[src/rtl/prod_bcd_conv_pkg.sv]
// ---------------------------------------------------------------------------
// prod_bcd_conv_pkg
// Shared definitions for the product-to-BCD converter: FSM state encoding,
// the double-dabble add-3 threshold and the per-digit correction helper.
// ---------------------------------------------------------------------------
package prod_bcd_conv_pkg;

    typedef enum logic [1:0] {
        ST_IDLE  = 2'd0,
        ST_SHIFT = 2'd1,
        ST_DONE  = 2'd2
    } state_e;

    localparam logic [3:0] BCD_ADD3_THRESH = 4'd5;

    // Double-dabble correction: a digit of 5..9 would become >=10 after the
    // shift, so pre-add 3 to make the carry land in the next digit.
    function automatic logic [3:0] bcd_add3(input logic [3:0] digit);
        return (digit >= BCD_ADD3_THRESH) ? digit + 4'd3 : digit;
    endfunction

endpackage

[src/rtl/prod_bcd_conv_seg7_decode.sv]
// ---------------------------------------------------------------------------
// seg7_decode
// 4-bit BCD digit to active-low 7-segment pattern, bit 0 = segment a.
// Codes above 9 produce a blank display (all segments off).
// Ports:
//   bcd    in   4  BCD digit
//   seg_n  out  7  active-low segments a..g
// ---------------------------------------------------------------------------
module seg7_decode (
    input  logic [3:0] bcd,
    output logic [6:0] seg_n
);

    always_comb begin
        case (bcd)
            4'd0:    seg_n = 7'h40;
            4'd1:    seg_n = 7'h79;
            4'd2:    seg_n = 7'h24;
            4'd3:    seg_n = 7'h30;
            4'd4:    seg_n = 7'h19;
            4'd5:    seg_n = 7'h12;
            4'd6:    seg_n = 7'h02;
            4'd7:    seg_n = 7'h78;
            4'd8:    seg_n = 7'h00;
            4'd9:    seg_n = 7'h10;
            default: seg_n = 7'h7F;
        endcase
    end

endmodule

[src/rtl/prod_bcd_conv.sv]
// ---------------------------------------------------------------------------
// prod_bcd_conv
// Converts the unsigned multiplier product to packed BCD with a sequential
// double-dabble (one shift per cycle) and presents it on a valid/ready port.
// One conversion at a time; in_ready is low while converting or holding.
//
// Ports:
//   clk, rst_n   clock, asynchronous active-low reset
//   ena          stage enable (0 = all state held, in_ready forced low)
//   in_valid/in_ready/in_data     input handshake, IN_W-bit product
//   out_valid/out_ready/out_bcd   output handshake, 4*DIGITS-bit packed BCD
//   seg_n, dig_sel               (BCD_SEG_EN only) multiplexed 7-seg drive
//
// Optional feature macro: BCD_SEG_EN adds the digit-scan display outputs.
// ---------------------------------------------------------------------------
module prod_bcd_conv
    import prod_bcd_conv_pkg::*;
#(
    parameter int IN_W   = 8,
    parameter int DIGITS = 3,
    parameter int SCAN_W = 10
) (
    input  logic                  clk,
    input  logic                  rst_n,
    input  logic                  ena,
    input  logic                  in_valid,
    output logic                  in_ready,
    input  logic [IN_W-1:0]       in_data,
    output logic                  out_valid,
    input  logic                  out_ready,
    output logic [4*DIGITS-1:0]   out_bcd
`ifdef BCD_SEG_EN
    ,
    output logic [6:0]            seg_n,
    output logic [DIGITS-1:0]     dig_sel
`endif
);

    localparam int BCD_W = 4 * DIGITS;
    localparam int DD_W  = BCD_W + IN_W;
    localparam int CNT_W = $clog2(IN_W + 1);

    generate
        if (10 ** DIGITS <= 2 ** IN_W - 1) begin : g_digits_check
            $error("prod_bcd_conv: DIGITS too small for IN_W");
        end
        if (SCAN_W < 1) begin : g_scan_check
            $error("prod_bcd_conv: SCAN_W must be at least 1");
        end
    endgenerate

    state_e             state_q, state_d;
    // {scratch BCD digits, binary shift register} as one register, so the
    // whole double-dabble step is a single left shift.
    logic [DD_W-1:0]    dd_q, dd_d, dd_adj;
    logic [CNT_W-1:0]   count_q, count_d;
    logic [BCD_W-1:0]   out_bcd_q, out_bcd_d;
    // Holds in_ready low through reset and until the first edge after release.
    logic               ready_en_q, ready_en_d;

    assign in_ready   = ena && ready_en_q && (state_q == ST_IDLE);
    assign out_valid  = (state_q == ST_DONE);
    assign out_bcd    = out_bcd_q;
    assign ready_en_d = 1'b1;

    // NOTE: every variable gets a default at the top of always_comb; a path
    // that leaves one unassigned would infer a latch.
    always_comb begin
        state_d   = state_q;
        dd_d      = dd_q;
        count_d   = count_q;
        out_bcd_d = out_bcd_q;
        dd_adj    = dd_q;
        for (int i = 0; i < DIGITS; i++) begin
            dd_adj[IN_W + 4*i +: 4] = bcd_add3(dd_q[IN_W + 4*i +: 4]);
        end

        if (ena) begin
            case (state_q)
                ST_IDLE: begin
                    if (in_valid && in_ready) begin
                        dd_d    = {{BCD_W{1'b0}}, in_data};
                        count_d = '0;
                        state_d = ST_SHIFT;
                    end
                end
                ST_SHIFT: begin
                    dd_d    = dd_adj << 1;
                    count_d = count_q + CNT_W'(1);
                    if (count_q == CNT_W'(IN_W - 1)) begin
                        state_d   = ST_DONE;
                        out_bcd_d = dd_d[DD_W-1 -: BCD_W];
                    end
                end
                ST_DONE: begin
                    if (out_ready) begin
                        state_d = ST_IDLE;
                    end
                end
                default: state_d = ST_IDLE;
            endcase
        end
    end

    // NOTE: sequential state uses non-blocking assignments so every flop
    // samples the pre-edge values regardless of statement order.
    always_ff @(posedge clk or negedge rst_n) begin
        if (!rst_n) begin
            state_q    <= ST_IDLE;
            dd_q       <= '0;
            count_q    <= '0;
            out_bcd_q  <= '0;
            ready_en_q <= 1'b0;
        end else begin
            state_q    <= state_d;
            dd_q       <= dd_d;
            count_q    <= count_d;
            out_bcd_q  <= out_bcd_d;
            ready_en_q <= ready_en_d;
        end
    end

`ifdef BCD_SEG_EN
    logic [SCAN_W-1:0] scan_q, scan_d;
    logic [DIGITS-1:0] dig_sel_q, dig_sel_d;
    logic [6:0]        seg_n_q, seg_n_d;
    logic [3:0]        sel_digit;

    // Free-running scan: advance to the next digit each time the counter
    // wraps. Segment data is looked up for the digit being selected so the
    // registered seg_n and dig_sel always change together.
    always_comb begin
        scan_d    = scan_q + SCAN_W'(1);
        dig_sel_d = dig_sel_q;
        if (&scan_q) begin
            dig_sel_d = {dig_sel_q[DIGITS-2:0], dig_sel_q[DIGITS-1]};
        end
        sel_digit = '0;
        for (int i = 0; i < DIGITS; i++) begin
            if (dig_sel_d[i]) begin
                sel_digit = out_bcd_q[4*i +: 4];
            end
        end
    end

    seg7_decode u_seg7_decode (
        .bcd   (sel_digit),
        .seg_n (seg_n_d)
    );

    always_ff @(posedge clk or negedge rst_n) begin
        if (!rst_n) begin
            scan_q    <= '0;
            dig_sel_q <= DIGITS'(1);
            seg_n_q   <= 7'h7F;
        end else begin
            scan_q    <= scan_d;
            dig_sel_q <= dig_sel_d;
            seg_n_q   <= seg_n_d;
        end
    end

    assign seg_n   = seg_n_q;
    assign dig_sel = dig_sel_q;
`endif

endmodule

[config.mk]
export PLATFORM = ihp-sg13g2
export DESIGN_NAME = prod_bcd_conv
export DESIGN_NICKNAME = d
export VERILOG_FILES = /design/src/rtl/prod_bcd_conv_pkg.sv /design/src/rtl/prod_bcd_conv_seg7_decode.sv /design/src/rtl/prod_bcd_conv.sv
export SDC_FILE = /design/constraint.sdc
export NUM_CORES = 1
export LEC_CHECK = 0
export BUFFER_PORTS_ARGS = -buffer_cell sg13g2_buf_4
export CAP_MARGIN = 5
export CELL_PAD_IN_SITES_DETAIL_PLACEMENT = 1
export CELL_PAD_IN_SITES_GLOBAL_PLACEMENT = 1
export CORE_ASPECT_RATIO = 1.5
export CORE_MARGIN = 22
export CORE_UTILIZATION = 40
export CTS_CLUSTER_SIZE = 7
export DETAILED_ROUTE_END_ITERATION = 12
export PLACE_DENSITY = 0.72
export SLEW_MARGIN = 20
export SYNTH_ARGS = -nofsm -noshare
export SYNTH_HDL_FRONTEND = slang
export SYNTH_SLANG_ARGS = --single-unit
[constraint.sdc]
create_clock -name clk -period 1.3 [get_ports clk]
set_input_delay 0.065 -clock clk [delete_from_list [all_inputs] [get_ports clk]]
set_output_delay 0.065 -clock clk [all_outputs]
set_load 0.02 [all_outputs]
==> results of run 1 <==
-- cell families (layout without fill, tap and decap cells) --
logic type | count (synthesis) | count (layout)
muxes | 23 | 23
xor gates and xnor gates | 4 | 4
and+or+nand+nor | 48 | 48
buffers and inverters | 25 | 69
other | 1 | 1
DFF | 39 | 39
AOI/OAI and AO/OA | 46 | 46
-- power groups by stage --
stage | Clock, W | Combinational [W] | Sequential [W]
global route | 0.000585 | 0.00134 | 0.00258
detailed placement | 0 | 0.00122 | 0.00256
global placement | 0 | 0.00117 | 0.00253
finish | 0.000523 | 0.00121 | 0.00254
floorplan | 0 | 0.000783 | 0.00255
CTS | 0.000541 | 0.00123 | 0.00254
-- metal layers --
layer | vias to the layer above | share of wire | track usage | wire length [um]
Metal3 | 13 | 0.37 | 0.0615 | 2370
Metal5 | - | 0 | 0 | 0
Metal2 | 625 | 0.62 | 0.144 | 3910
Metal4 | 0 | 0.0095 | 0 | 60
Metal1 | 763 | - | - | -
-- metrics by stage --
stage	hold slack (ns)	cell area [sq um]
floorplan	0.162	3440
global placement	0.250	3850
detailed placement	0.275	3850
CTS	0.0344	3980
global route	0.0355	3980
finish	0.0423	3980
-- worst register-to-register path, stage delays in order, from the launching register on --
cell and delay (ns):
dfrbpq_1 0.26, nand3b_1 0.15, nor3_2 0.16, buf_1 0.22
buf_1 0.12, nor2_1 0.03, a21oi_1 0.06
-- registers in the layout, indices dropped and copies added (netlist names) --
name,count
state_q,2
dd_q,20
ready_en_q,1
count_q,4
out_bcd,12
-- path summary, 6_finish.rpt --
path,end,cells after the start,slack [ns]
hold / removal,dd_q[0],3,0.04
setup reg to reg,out_bcd[3],6,0.17
max in group asynchronous,dd_q[14],2,0.95
hold reg to reg,out_bcd[7],2,0.31
setup / recovery,out_bcd[3],6,0.17
min in group asynchronous,dd_q[4],1,0.05
-- layout by cell type (no fill, tap or decap) --
master and instances:
dfrbpq_1 39, buf_4 35, o21ai_1 23, mux2_1 23, buf_1 17, inv_1 16, a21oi_1 12, nor3_1 10
nor2_1 8, a22oi_1 8, nand2_1 7, nor2b_1 6, nand3_1 6, nand2b_1 5, a21o_1 3, xnor2_1 3
or2_1 3, nand3b_1 1, nor3_2 1, and2_1 1, xor2_1 1, buf_2 1, tiehi 1
-- area by class of cell --
class / instances / area share
multi-input cells: 121 / 0.336
inverters: 15 / 0.0205
clock inverters: 1 / 0.00137
clock buffers: 9 / 0.0328
repair buffers: 44 / 0.128
flip-flops and latches: 39 / 0.480
tie cells: 1 / 0.00182
==> flow_summary.yaml, run 1 <==
cts:
  cts.path.max_buffers: 2
  htreeDepth: 3
  cts_tree: "built"
  root_buffer: "buf_4"
  cts_made_buffers: 9
  ctsHoldBuffers: 0
  clock_latency_ns: 0.23
  cts_num_sinks: 39
  cts.repair.resized: 0
  cts_setup_buffers: 0
  clk_pin_slew_ns: 0.04
placed_design:
  dp_hpwl_mm: 4.92
  dpl.cell_count: 220
  port_buffers: 26
  dp_slack_ns: 0.166
  place.gp.congestion: 0.484
synthesis:
  syn-num-nets: 199
  yosys.area.top_type: "dfrbpq_1"
  synth_top_area_frac: 0.556
  yosysUniqueCellTypes: 24
  synth_comb_area_leader: "compound AO/OA/AOI/OAI gates"
  muxShareOfSynthArea: 0.121
  synth_xor_area_frac: 0.0169
  synth_area_sq_mm: 0.00344
  syn_inst: 186
  synth_ff_type: "dfrbpq_1"
  synth_compound_area_frac: 0.129
  synth-simple-area-share: 0.122
  yosys_register_bits: 39
  netlist_top_cells_area: "dfrbpq_1, mux2_1, o21ai_1"
  yosysMostFrequentCell: "dfrbpq_1"
  yosys_warnings: 1
  yosysSeqAreaShare: 0.556
  yosys-top-cells-count: "dfrbpq_1, mux2_1, o21ai_1"
  syn_area_per_cell_sq_um: 18.5
global_route:
  grt.total_usage: 0.0485
  grt_pass1_wl_mm: 9.73
  antenna_found_initial: 0
  grt_start_max_net_pins: 9
  grt-ovfl-total: 0
  first_global_vias: 1436
hold_path:
  min_path_type: "in -> reg"
  min_from: "in_data[0]"
critical_path:
  critical_path_class: "reg -> reg"
  end_kind: "register"
  cp_slowest_cell: "dfrbpq_1"
  arrival_ns: 1.23
  cp_common_cell: "buf_1"
  worstPathMaxFanout: 8
  crit_family: "simple AND/OR/NAND/NOR gates"
  path_buf_inv: 2
  worstPathRequired_ns: 1.40
  cpPeakStageDelay_ns: 0.26
  crit_start: "state_q[0]"
  r2r_start: "state_q[0]"
  crit_chain: "nand3b_1 > nor3_2 > buf_1 > buf_1 > nor2_1 > a21oi_1"
  startpoint_type: "register"
drt:
  vias: 1401
  via_per_inst: 6.09
  drcViolationCount: 0
  avgRoutedWirePerCell_um: 27.6
  dr.first_iter.drc_count: 96
  final_antenna_net_count: 0
  wirelength_mm: 6.34
  drt-pass1-iter-count: 4
power:
  power.density_mw_per_mm2: 1070
  pwr-share-seq: 0.595
  clkPwrFrac: 0.123
  p_int_w: 0.00314
  power_switching_w: 0.00113
  leakage_nw: 270
  ir_drop_mv: 7.85
  power_frac_comb: 0.283
  total_power_w: 0.00427
  p_sw_frac: 0.265
floorplanning:
  num_rows: 29
  io_pins: 27
  die_w_um: 120
  core_sq_mm: 0.00826
  die_area_sq_mm: 0.0189
  n_tap_cell: 0
  fp.dieH_um: 158
  start_util: 0.416
final_layout:
  drive_gt1_frac: 0.161
  seqCellArea_sq_mm: 0.00191
  fin_nets: 244
  post-route-util: 0.482
  syn2layout_area_growth_pct: 15.9
  multiInputGateArea_sq_mm: 0.00134
  stdcell_count: 230
  fillerInstances: 544
  diodes: 0
timing:
  fin_tns_setup_ns: 0
  max_slew.worst_pin.slew_ns: 0.238
  slew_viol_final: 0
  rsz0062_at_grt: "no"
  fin_crit_ns: 1.13
  skew_ns: 0.00501
  maxClockFrequency_ghz: 0.882
  fanout_violations: 0
  relSlewSlack: 0.905
  setup_viol_count_final: 0
  layout_setup_ws_ns: 0.167
  fin_crit_sh: 0.872
  hold_viol: 0
job:
  drv_cap: 0
run_status:
  status: "finished, final reports clean"
Note: power is estimated with default switching activity, not from simulation.
==> inputs of run 2 (changes only) <==
--- a/config.mk
+++ b/config.mk
@@ -5,7 +5,7 @@
 export SDC_FILE = /design/constraint.sdc
 export NUM_CORES = 1
 export LEC_CHECK = 0
-export BUFFER_PORTS_ARGS = -buffer_cell sg13g2_buf_4
+export BUFFER_PORTS_ARGS = -buffer_cell sg13g2_buf_2
 export CAP_MARGIN = 5
 export CELL_PAD_IN_SITES_DETAIL_PLACEMENT = 1
 export CELL_PAD_IN_SITES_GLOBAL_PLACEMENT = 1
==> run 2 against run 1 <==
Sequential cell count unchanged. Maximum frequency decreased by 1.7%. Global-route usage increased by 0.25 points. Utilization decreased by 2.0 points. Clock-buffer cell count unchanged. Hold slack got worse by 0.023 ns. Sequential share of layout area increased by 2.1 points. Sequential power about the same. Non-clock buffer count decreased by 3.
==> flow_summary.yaml, run 2 (same netlist as run 1, synthesis figures left out) <==
critical_path:
  crit_family: "simple AND/OR/NAND/NOR gates"
  startpoint_type: "register"
  cp_slowest_cell: "dfrbpq_1"
  ff2ff_path_depth: 4
  end_kind: "register"
  crit_chain: "nand3b_1 > nor3_2 > buf_1 > mux2_1"
  worstPathRequired_ns: 1.41
  critical_path_class: "reg -> reg"
  cp.depth: 4
  path_buf_inv: 1
  arrival_ns: 1.27
  worstPathMaxFanout: 8
  cpPeakStageDelay_ns: 0.26
final_layout:
  final_common_cell: "dfrbpq_1"
  syn2layout_area_growth_pct: 11.1
  largest-register: "dd_q"
  layout_common_cells: "dfrbpq_1, buf_2, o21ai_1, mux2_1, inv_1"
  largest_reg_flops: 20
  multiInputGateArea_sq_mm: 0.00134
  diodes: 0
  fin_nets: 241
  drive_gt1_frac: 0.163
  post-route-util: 0.462
  stdcell_count: 227
  fillerInstances: 568
  seqCellArea_sq_mm: 0.00191
floorplanning:
  die_w_um: 120
  core_sq_mm: 0.00826
  fp.dieH_um: 158
  n_tap_cell: 0
  start_util: 0.416
  num_rows: 29
  io_pins: 27
  die_area_sq_mm: 0.0189
cts:
  htreeDepth: 3
  root_buffer: "buf_4"
  clock_latency_ns: 0.23
  cts_tree: "built"
  ctsHoldBuffers: 0
  cts.path.max_buffers: 2
  cts.repair.resized: 0
  cts_num_sinks: 39
  cts_setup_buffers: 0
  cts_made_buffers: 9
  clk_pin_slew_ns: 0.04
drt:
  via_per_inst: 6.30
  avgRoutedWirePerCell_um: 28.2
  drt-pass1-iter-count: 4
  drcViolationCount: 0
  wirelength_mm: 6.40
  top_layer: "Metal4"
  wl_metal2_mm: 3.89
  vias: 1431
  route.metal3.wl_mm: 2.42
  dr_wl_metal4_um: 91
  final_antenna_net_count: 0
  dr.first_iter.drc_count: 76
placed_design:
  dp_slack_ns: 0.153
  place.gp.congestion: 0.484
  port_buffers: 26
  dpl.cell_count: 217
  dp_hpwl_mm: 4.96
global_route:
  grt-ovfl-total: 0
  antenna_found_initial: 0
  first_global_vias: 1552
  grt.total_usage: 0.0511
  grt_pass1_wl_mm: 10.1
  grt_start_max_net_pins: 9
power:
  total_power_w: 0.00421
  leakage_nw: 274
  ir_drop_mv: 8.16
  power.density_mw_per_mm2: 1100
timing:
  fin_crit_ns: 1.15
  setup_viol_count_final: 0
  rsz0062_at_grt: "no"
  maxClockFrequency_ghz: 0.867
  fanout_violations: 0
  skew_ns: 0.00535
  layout_setup_ws_ns: 0.147
  fin_crit_sh: 0.887
  fin_tns_setup_ns: 0
  slew_viol_final: 0
  max_slew.worst_pin.slew_ns: 0.225
  hold_viol: 0
  relSlewSlack: 0.910
hold_path:
  min_path_type: "in -> reg"
  holdPathStages: 3
job:
  drv_cap: 0
run_status:
  status: "finished, final reports clean"
## run 2: cell types whose count changed in the layout (fill, tap and decap cells not counted)
cell   previous run  this run
buf_4            35         9
buf_1            17        14
buf_2             1        27
## run 2: per-layer routing
metal   vias to the layer above  GRT usage
Metal3                       14     0.0684
Metal4                        0          0
Metal5                        -          0
Metal1                      752          -
Metal2                      665      0.146
## run 2: final cells by class
cell class                      count  area share
Clock buffer                        9      0.0342
Clock inverter                      1     0.00143
Inverter                           15      0.0214
Multi-Input combinational cell    121       0.350
Sequential cell                    39       0.500
Tie cell                            1     0.00190
Timing Repair Buffer               41      0.0907
## run 2: tightest hold or removal path, stage by stage
cell     delay [ns]
buf_2          0.06
a22oi_1        0.06
inv_1          0.03
## run 2: metrics by stage
stage          instance area [sq um]  hold slack, ns
2_1_floorplan                   3440           0.162
3_3_place_gp                    3680           0.245
3_5_place_dp                    3680           0.263
4_1_cts                         3820          0.0103
5_1_grt                         3820          0.0133
6_report                        3820          0.0194
## run 2: report_power, final
part | internal [W] | switching (W)
sequential | 0.00226 | 0.000267
combinational | 0.000551 | 0.000600
clock | 0.000256 | 0.000271
## run 2: worst paths after layout
check                      startpoint         end  slack, ns
min                        in_data[0]     dd_q[0]       0.02
max in group asynchronous       rst_n  out_bcd[2]       0.92
min reg2reg                count_q[2]  count_q[2]       0.31
max reg2reg                state_q[0]  out_bcd[4]       0.15
min in group asynchronous       rst_n  count_q[2]       0.09
max                        state_q[0]  out_bcd[4]       0.15
==> inputs of run 3 (changes only) <==
--- a/config.mk
+++ b/config.mk
@@ -6,8 +6,8 @@
 export NUM_CORES = 1
 export LEC_CHECK = 0
 export BUFFER_PORTS_ARGS = -buffer_cell sg13g2_buf_2
-export CAP_MARGIN = 5
-export CELL_PAD_IN_SITES_DETAIL_PLACEMENT = 1
+export CAP_MARGIN = 25
+export CELL_PAD_IN_SITES_DETAIL_PLACEMENT = 0
 export CELL_PAD_IN_SITES_GLOBAL_PLACEMENT = 1
 export CORE_ASPECT_RATIO = 1.5
 export CORE_MARGIN = 22
==> run 3 against run 2 <==
First-iteration DRC count down 5.3%. Clock power down 3%. Routed wire length down 9.1%. Critical path type unchanged. Largest cell class unchanged. Highest routed layer unchanged.
==> flow_summary.yaml, run 3 (same netlist as run 1, synthesis figures left out) <==
final_layout:
  largest_reg_flops: 20
  multiInputGateArea_sq_mm: 0.00134
  diodes: 0
  final_common_cell: "dfrbpq_1"
  drive_gt1_frac: 0.163
  fin_nets: 241
  syn2layout_area_growth_pct: 11.1
  fillerInstances: 499
  largest-register: "dd_q"
  layout_common_cells: "dfrbpq_1, buf_2, o21ai_1, mux2_1, inv_1"
  post-route-util: 0.462
  finalInstanceArea_sq_mm: 0.00382
  seqCellArea_sq_mm: 0.00191
floorplanning:
  fp.dieH_um: 158
  start_util: 0.416
  core_sq_mm: 0.00826
  n_tap_cell: 0
  die_w_um: 120
  num_rows: 29
  die_area_sq_mm: 0.0189
  io_pins: 27
timing:
  max_slew.worst_pin.slew_ns: 0.223
  skew_ns: 0.00366
  fanout_violations: 0
  maxClockFrequency_ghz: 0.873
  fin_crit_sh: 0.881
  setup_viol_count_final: 0
  relSlewSlack: 0.911
  rsz0062_at_grt: "no"
  fin_crit_ns: 1.15
  hold_viol: 0
  fin_tns_setup_ns: 0
  layout_setup_ws_ns: 0.155
  slew_viol_final: 0
power:
  total_power_w: 0.00416
  leakage_nw: 293
  ir_drop_mv: 6.22
  power.density_mw_per_mm2: 1090
drt:
  vias: 1404
  drt-pass1-iter-count: 4
  route.metal3.wl_mm: 2.30
  wirelength_mm: 5.81
  avgRoutedWirePerCell_um: 25.6
  via_per_inst: 6.19
  dr_wl_metal4_um: 42
  wl_metal2_mm: 3.47
  drcViolationCount: 0
  final_antenna_net_count: 0
  dr.first_iter.drc_count: 72
global_route:
  grt_pass1_wl_mm: 9.33
  antenna_found_initial: 0
  grt_start_max_net_pins: 9
  grt.total_usage: 0.0464
  grt-ovfl-total: 0
  first_global_vias: 1442
placed_design:
  port_buffers: 26
  dpl_cell_area_sq_mm: 0.00368
  dp_slack_ns: 0.169
  place.gp.congestion: 0.484
  dp_hpwl_mm: 4.50
cts:
  cts.path.max_buffers: 2
  cts_tree: "built"
  ctsHoldBuffers: 0
  root_buffer: "buf_4"
  clock_latency_ns: 0.23
  cts_setup_buffers: 0
  htreeDepth: 3
  cts_made_buffers: 9
  cts.repair.resized: 0
  cts_num_sinks: 39
  clk_pin_slew_ns: 0.04
critical_path:
  worstPathMaxFanout: 8
  critical_path_class: "reg -> reg"
  startpoint_type: "register"
  crit_start: "state_q[0]"
  arrival_ns: 1.25
  end_kind: "register"
  r2r_start: "state_q[0]"
  worstPathRequired_ns: 1.41
job:
  drv_cap: 0
hold_path:
  min_path_type: "in -> reg"
  min_from: "in_data[0]"
run_status:
  status: "finished, final reports clean"
-- run 3: cell counts in the layout (fill, tap and decap cells not counted) --
No cell type changed its count.
-- run 3: power breakdown --
part	internal (W)	switching (W)	total [W]
Clock	0.000255	0.000254	0.000509
Sequential	0.00226	0.000258	0.00252
Combinational	0.000551	0.000577	0.00113
Total	0.00307	0.00109	0.00416
-- run 3: stage by stage --
stage	instances	hold WS (ns)
after global placement	217	0.245
after CTS	227	0.0239
after floorplan	186	0.162
after global routing	227	0.0181
after detailed placement	217	0.272
final	227	0.0281
-- run 3: cell type report --
cell class,instances,area share
inverter,15,0.0214
sequential,39,0.500
timing repair buffer,41,0.0907
clock inverter,1,0.00143
multi-input combinational,121,0.350
clock buffer,9,0.0342
tie,1,0.00190
-- run 3: worst paths after layout --
kind	slack, ns	endpoint	depth (start not counted)
worst min register to register	0.30	count_q[2]	1
min in group asynchronous	0.09	count_q[3]	1
worst max-delay path	0.15	out_bcd[4]	4
worst max register to register	0.15	out_bcd[4]	4
worst min-delay path	0.03	dd_q[0]	3
max in group asynchronous	0.92	out_bcd[4]	2
-- run 3: critical path, stage by stage (launching register included) --
cell	delay, ns
dfrbpq_1	0.26
nand3b_1	0.15
nor3_2	0.19
buf_1	0.23
mux2_1	0.20
-- run 3: per-layer routing --
layer / vias up / share of wire / track usage
Metal5: - / 0 / 0
Metal4: 0 / 0.0072 / 0
Metal3: 11 / 0.40 / 0.0622
Metal2: 638 / 0.60 / 0.133
Metal1: 755 / - / -
